[src/rtl/execute_stage.sv]
// -----------------------------------------------------------------------------
// execute_stage
//
// EX stage of the 5-stage pipelined RISC-V core.
// - Selects forwarded operands (ID/EX value, writeback result, or the
//   registered EX/MEM ALU result).
// - Performs the ALU operation.
// - Resolves branches and jumps, and drives the fetch redirect
//   combinationally.
// - Registers results and pass-through control into the EX/MEM boundary.
//   That register holds its contents on stall_m and clears on rst.
//
// Ports
//   clk, rst                 clock, synchronous active-high reset
//   stall_m                  hold EX/MEM register
//   data1_E, data2_E         rs1/rs2 operands from ID/EX
//   RD_E                     destination register
//   imm_E                    extended immediate
//   pc_E, pcplus4_E          instruction PC and PC+4
//   B_J_E                    branch/jump type
//   alu_op_E                 ALU operation
//   alu_src_E                operand B select (0 rs2, 1 imm)
//   op1_src_E                operand A select (0 rs1, 1 pc)
//   memwrite_en_E, regwrite_en_E, extension_type_E, data_size_E, wb_src_E
//                            control passed through to MEM
//   forward_a, forward_b     forwarding selects from the hazard unit
//   wb_result_W              writeback-stage result
//   pc_src_E, pc_target_E    fetch redirect (combinational)
//   *_M                      registered EX/MEM outputs
// -----------------------------------------------------------------------------
module execute_stage #(
  parameter int SIZE = 32
) (
  input  logic            clk,
  input  logic            rst,
  input  logic            stall_m,
  input  logic [SIZE-1:0] data1_E,
  input  logic [SIZE-1:0] data2_E,
  input  logic [4:0]      RD_E,
  input  logic [SIZE-1:0] imm_E,
  input  logic [SIZE-1:0] pc_E,
  input  logic [SIZE-1:0] pcplus4_E,
  input  logic [2:0]      B_J_E,
  input  logic [3:0]      alu_op_E,
  input  logic            alu_src_E,
  input  logic            op1_src_E,
  input  logic            memwrite_en_E,
  input  logic            regwrite_en_E,
  input  logic            extension_type_E,
  input  logic [1:0]      data_size_E,
  input  logic [1:0]      wb_src_E,
  input  logic [1:0]      forward_a,
  input  logic [1:0]      forward_b,
  input  logic [SIZE-1:0] wb_result_W,
  output logic            pc_src_E,
  output logic [SIZE-1:0] pc_target_E,
  output logic [SIZE-1:0] alu_result_M,
  output logic [SIZE-1:0] write_data_M,
  output logic [SIZE-1:0] pcplus4_M,
  output logic [4:0]      RD_M,
  output logic            memwrite_en_M,
  output logic            regwrite_en_M,
  output logic            extension_type_M,
  output logic [1:0]      data_size_M,
  output logic [1:0]      wb_src_M
);

  logic [SIZE-1:0] srcA_fwd, srcB_fwd, op_a, op_b, alu_result;
  logic [4:0]      shamt;
  logic            taken;

  logic [SIZE-1:0] alu_result_q, write_data_q, pcplus4_q;
  logic [4:0]      rd_q;
  logic            memwrite_q, regwrite_q, ext_q;
  logic [1:0]      data_size_q, wb_src_q;

  // Forwarding: the MEM-stage source is the registered EX/MEM result, so a
  // held (stalled) value is still the one forwarded.
  always_comb begin
    srcA_fwd = data1_E;
    case (forward_a)
      2'b01:   srcA_fwd = wb_result_W;
      2'b10:   srcA_fwd = alu_result_q;
      default: srcA_fwd = data1_E;
    endcase
  end

  always_comb begin
    srcB_fwd = data2_E;
    case (forward_b)
      2'b01:   srcB_fwd = wb_result_W;
      2'b10:   srcB_fwd = alu_result_q;
      default: srcB_fwd = data2_E;
    endcase
  end

  assign op_a  = op1_src_E ? pc_E  : srcA_fwd;
  assign op_b  = alu_src_E ? imm_E : srcB_fwd;
  assign shamt = op_b[4:0];

  always_comb begin
    alu_result = '0;
    case (alu_op_E)
      4'd0:    alu_result = op_a + op_b;
      4'd1:    alu_result = op_a - op_b;
      4'd2:    alu_result = op_a << shamt;
      4'd3:    alu_result = {{(SIZE-1){1'b0}}, ($signed(op_a) < $signed(op_b))};
      4'd4:    alu_result = {{(SIZE-1){1'b0}}, (op_a < op_b)};
      4'd5:    alu_result = op_a ^ op_b;
      4'd6:    alu_result = op_a >> shamt;
      4'd7:    alu_result = $signed(op_a) >>> shamt;
      4'd8:    alu_result = op_a | op_b;
      4'd9:    alu_result = op_a & op_b;
      4'd10:   alu_result = op_b;
      default: alu_result = '0;
    endcase
  end

  // Branch comparisons always use the forwarded register operands, never
  // the ALU operand muxes, so they are independent of alu_op/alu_src.
  always_comb begin
    taken = 1'b0;
    case (B_J_E)
      3'b001:  taken = (srcA_fwd == srcB_fwd);
      3'b010:  taken = (srcA_fwd != srcB_fwd);
      3'b011:  taken = ($signed(srcA_fwd) <  $signed(srcB_fwd));
      3'b100:  taken = ($signed(srcA_fwd) >= $signed(srcB_fwd));
      3'b101:  taken = (srcA_fwd <  srcB_fwd);
      3'b110:  taken = (srcA_fwd >= srcB_fwd);
      3'b111:  taken = 1'b1;
      default: taken = 1'b0;
    endcase
  end

  assign pc_src_E    = taken;
  // Jumps (JAL and JALR) take the ALU sum with bit 0 cleared; branches use
  // a dedicated pc + imm adder.
  assign pc_target_E = (B_J_E == 3'b111) ? {alu_result[SIZE-1:1], 1'b0}
                                         : (pc_E + imm_E);

  // EX/MEM register: reset wins over stall.
  always_ff @(posedge clk) begin
    if (rst) begin
      alu_result_q <= '0;
      write_data_q <= '0;
      pcplus4_q    <= '0;
      rd_q         <= '0;
      memwrite_q   <= 1'b0;
      regwrite_q   <= 1'b0;
      ext_q        <= 1'b0;
      data_size_q  <= '0;
      wb_src_q     <= '0;
    end else if (!stall_m) begin
      alu_result_q <= alu_result;
      write_data_q <= srcB_fwd;
      pcplus4_q    <= pcplus4_E;
      rd_q         <= RD_E;
      memwrite_q   <= memwrite_en_E;
      regwrite_q   <= regwrite_en_E;
      ext_q        <= extension_type_E;
      data_size_q  <= data_size_E;
      wb_src_q     <= wb_src_E;
    end
  end

  assign alu_result_M     = alu_result_q;
  assign write_data_M     = write_data_q;
  assign pcplus4_M        = pcplus4_q;
  assign RD_M             = rd_q;
  assign memwrite_en_M    = memwrite_q;
  assign regwrite_en_M    = regwrite_q;
  assign extension_type_M = ext_q;
  assign data_size_M      = data_size_q;
  assign wb_src_M         = wb_src_q;

endmodule

[config.mk]
export PLATFORM = asap7
export DESIGN_NAME = execute_stage
export DESIGN_NICKNAME = d
export VERILOG_FILES = /design/src/rtl/execute_stage.sv
export SDC_FILE = /design/constraint.sdc
export NUM_CORES = 1
export LEC_CHECK = 0
export ABC_AREA = 1
export BUFFER_PORTS_ARGS = -buffer_cell BUFx2_ASAP7_75t_R
export CAP_MARGIN = 5
export CORE_UTILIZATION = 25
export CORNER = BC
export CTS_CLUSTER_DIAMETER = 40
export CTS_CLUSTER_SIZE = 12
export DETAILED_ROUTE_END_ITERATION = 8
export PLACE_DENSITY = 0.54
export SYNTH_ARGS = -nofsm -noshare
export SYNTH_HDL_FRONTEND = slang
export SYNTH_SLANG_ARGS = --single-unit
[constraint.sdc]
# times in ps, capacitances in fF
create_clock -name clk -period 590 [get_ports clk]
set_clock_uncertainty 10 [all_clocks]
set_input_delay 59 -clock clk [delete_from_list [all_inputs] [get_ports clk]]
set_output_delay 59 -clock clk [all_outputs]
set_load 5 [all_outputs]
==> results.md <==
* Routability congestion estimate from global placement at 0.681
* Final Critical Period at 581 ps
* Total I/O pin count at 361
* Initial DRC Count at 457
* CP top delay family: simple AND/OR/NAND/NOR gates
* Critical path type: in2out
* Chip Height at 40.3 µm
* Post-synth top cells: 583 x NAND2x1, 516 x INVx1, 424 x OAI21x1, 413 x NOR2x1, 379 x AOI21x1
* Worst Path Arrival at 512 ps
* HPWL Detailed at 12200 µm
* Setup crit end kind: output port
* Synthesized area at 367 µm²
* Synth top area cells: NAND2x1 14%, OAI21x1 13%, AOI21x1 12%
* Distinct cells, synth at 48
* Placed cell count at 4346
* Setup TNS at 0 ps
* CP Cell Sequence: BUFx2 > XNOR2x2 > BUFx3 > NAND2x1 > INVx1 > OAI21x1 > NAND2x2 > BUFx6f > NAND2x1 > AOI21x1 > OAI21x1 > NAND2x1 > OAI21x1 > AOI21x1 > NOR3x1 > OAI21x1 > NOR2x1 > AOI21x1 > BUFx2
* Slowest stage delay, CP at 51 ps
* Reg-to-Reg Start: alu_result_M[13]$_SDFFE_PP0N_
* Crit-path max FO at 35
* Initial Util at 25.2%
* Router iterations before antenna repair at 5
* Worst R2R Setup Slack at 150 ps
* R2r worst-path depth at 22
* Sink Count at 108
* Drt total wl at 14000 µm
* Hold path depth at 3
* Slew of the pin with the lowest slew margin at 263 ps
* Clk buf depth at 2
* DRC viols at 0
* Max Clk Rate at 1720 MHz
* Primary FF master, synth: DFFHQNx1
* CP most frequent cell: OAI21x1
* P_leak at 0.261 µW
* Final Cycle Share at 98.5%
* Synth area leader: NAND2x1
* Cts hold-fix bufs at 0
* FP Rows at 141
* P&R area growth vs syn at 11.7%
* CP endpoint: pc_target_E[20]
* WP buf/inv at 5
* Final ANT Viol Nets at 0
* IO buf count at 360
* Skew-Pair Late Insertion Delay at 48 ps
* Sequential share of the synthesized area at 8.59%
* Syn Inst Count at 3627
* Status: completed
* Power density over the cells at 5450 mW/mm²
* # nets final at 4241
* Syn nets at 3851
* Most common cell in the netlist: NAND2x1
* CP startpoint: forward_b[0]
* Max-cap violations at 0
* Overflow after GRT at 0
* Non-Filler Instances at 4375
* First-pass GRT wire length at 19200 µm
* Slew HR at 17.9%
* Post-synthesis register bit count at 108
* Final Hold Vio Count at 0
* Vias per cell at 7.68
* WP data required at 521 ps
* Hold Startpoint: wb_src_E[1]
* R2r endpoint: alu_result_M[31]$_SDFFE_PP0N_
* Startpoint Class: primary input
* Worst path depth at 19
* Share of the synthesized area in the top cell type at 13.9%
* # setup viols final at 0
* RSZ-0062 raised after global routing: no
* Cell with the largest stage delay on the worst path: NAND2x1
* Worst IR Drop VDD at 0.00619 V
* Total track usage at 9.94%
* Core Area at 0.00146 mm²
* Die width at 40.3 µm
* Max-slew violations at 0
* Hold WC Path Type: in2reg
* Ys async rst share at 0%
* Vias in the first global route at 28.5k
* Share of layout cells above drive strength 1 at 30.9%
* Clock-pin transition on the worst setup and hold timing paths at 18 ps
* Synth warnings at 1
* WL/cell at 3.19 µm
* Mean Syn Cell Area at 0.101 µm²
* Die ar. at 0.00162 mm²
* Root buf cell: BUFx8
* CTS buffer count at 9
* TritonCTS clock tree: done
* Largest net degree at the start of global routing at 75
* Vias at 33.6k
* H-tree levels at 3
* Diode count at 0
## sequential cells by signal, summed over array words and instances, names as in the netlist
name / cells
RD_M: 5
memwrite_en_M: 1
alu_result_M: 32
extension_type_M: 1
regwrite_en_M: 1
write_data_M: 32
data_size_M: 2
pcplus4_M: 32
wb_src_M: 2
## repair_timing
item / CTS / global route
setup buffers: 0 / 12
setup endpoints to repair: 0 / 12
gates resized for setup: 0 / 11
## layout make-up
type                    count  area [µm²]
clock buffers              11        2.25
clock inverters             5       0.948
fillers                  6971        1050
inverters                 534        23.9
multi-input cells        2831         298
flip-flops and latches    108        31.5
well taps                 353        10.3
repair buffers            533        42.7
## per-stage QoR
step           setup WS [ps]  util (%)  power [µW]  instance area [µm²]  hold WS, ps
2_1_floorplan           51.6         -        1650                  367         51.5
3_3_place_gp            14.0      27.8        1980                  405         35.4
3_5_place_dp            12.3      27.8        1980                  405         35.5
4_1_cts                 10.4      28.0        2210                  408         23.1
5_1_grt                0.937      28.1        2290                  410         22.7
6_report                8.67      28.1        2230                  410         26.2
## cells in the final DEF (no fill, tap or decap), drive strengths merged
cell / Yosys / final
NAND2: 610 / 610
OA211: 8 / 8
AO22: 2 / 2
AO221: 9 / 9
AND4: 4 / 4
NOR3: 33 / 33
CKINVDC: 0 / 2
OR3: 7 / 7
AND3: 52 / 52
OA22: 3 / 3
XNOR2: 39 / 40
OR2: 22 / 22
NAND3: 42 / 42
AOI221: 6 / 6
MAJ: 4 / 4
NOR2: 440 / 440
AOI211: 11 / 11
BUF: 155 / 544
AOI22: 9 / 9
OA21: 237 / 237
OR5: 1 / 1
AO21: 168 / 168
OAI22: 11 / 11
AOI21: 379 / 379
OAI21: 424 / 424
INV: 534 / 537
XOR2: 92 / 92
FA: 4 / 4
AO32: 2 / 2
OR4: 5 / 5
DFFHQN: 108 / 108
AND2: 206 / 206
## cell families (layout without fill, tap and decap cells)
| group | count (synthesis) | count (layout) | share of synthesized area [%] |
|---|---|---|---|
| AO/OA/AOI/OAI | 1269 | 1269 | 38.7 |
| XOR/XNOR | 131 | 132 | 5.74 |
| adder cells (fa/ha/maj) | 8 | 8 | 0.366 |
| buffers and inverters | 689 | 1083 | 10.3 |
| flip-flops | 108 | 108 | 8.59 |
| AND/OR/NAND/NOR | 1422 | 1422 | 36.3 |
## where the power goes
group          internal, µW  switching, µW  total, µW  leakage (µW)
combinational           617           1080       1690         0.241
clock                   111            119        230       0.00252
sequential              299           7.17        306        0.0173
## worst reg2reg max path, stage by stage, from the launching register on
cell	delay, ps
DFFHQNx1	36
INVx1	20
NAND3x1	12
NAND2x1	12
NOR2x1	20
AOI21x1	17
XNOR2x2	35
NAND2x1	24
NOR2x1	19
NAND2x1	16
NOR2x1	13
OAI21x1	10
NAND2x1	16
AOI221x1	18
FAx1	38
AOI22x1	17
OAI21x1	11
OR4x1	30
AOI21x1	11
NAND2x1	9
AOI21x1	16
BUFx3	20
AOI21x1	8
## per-layer routing
metal / GRT usage (%) / part of all wire (%) / wire, µm
M2: 21.9 / 35 / 4950
M3: 21.0 / 49 / 6860
M4: 2.76 / 11 / 1600
M5: 2.13 / 3.3 / 457
M6: 0.0906 / 0.12 / 17
M7: 0.423 / 0.49 / 69
## worst min path at each step
stage                                    endpoint  slack, ps
finish                   wb_src_M[1]$_SDFFE_PP0N_         26
global route           pcplus4_M[28]$_SDFFE_PP0N_         23
CTS                    pcplus4_M[29]$_SDFFE_PP0N_         23
detailed placement     pcplus4_M[26]$_SDFFE_PP0N_         36
global placement    extension_type_M$_SDFFE_PP0N_         35
floorplan                    RD_M[0]$_SDFFE_PP0N_         52
(Power assumes the default switching activity.)
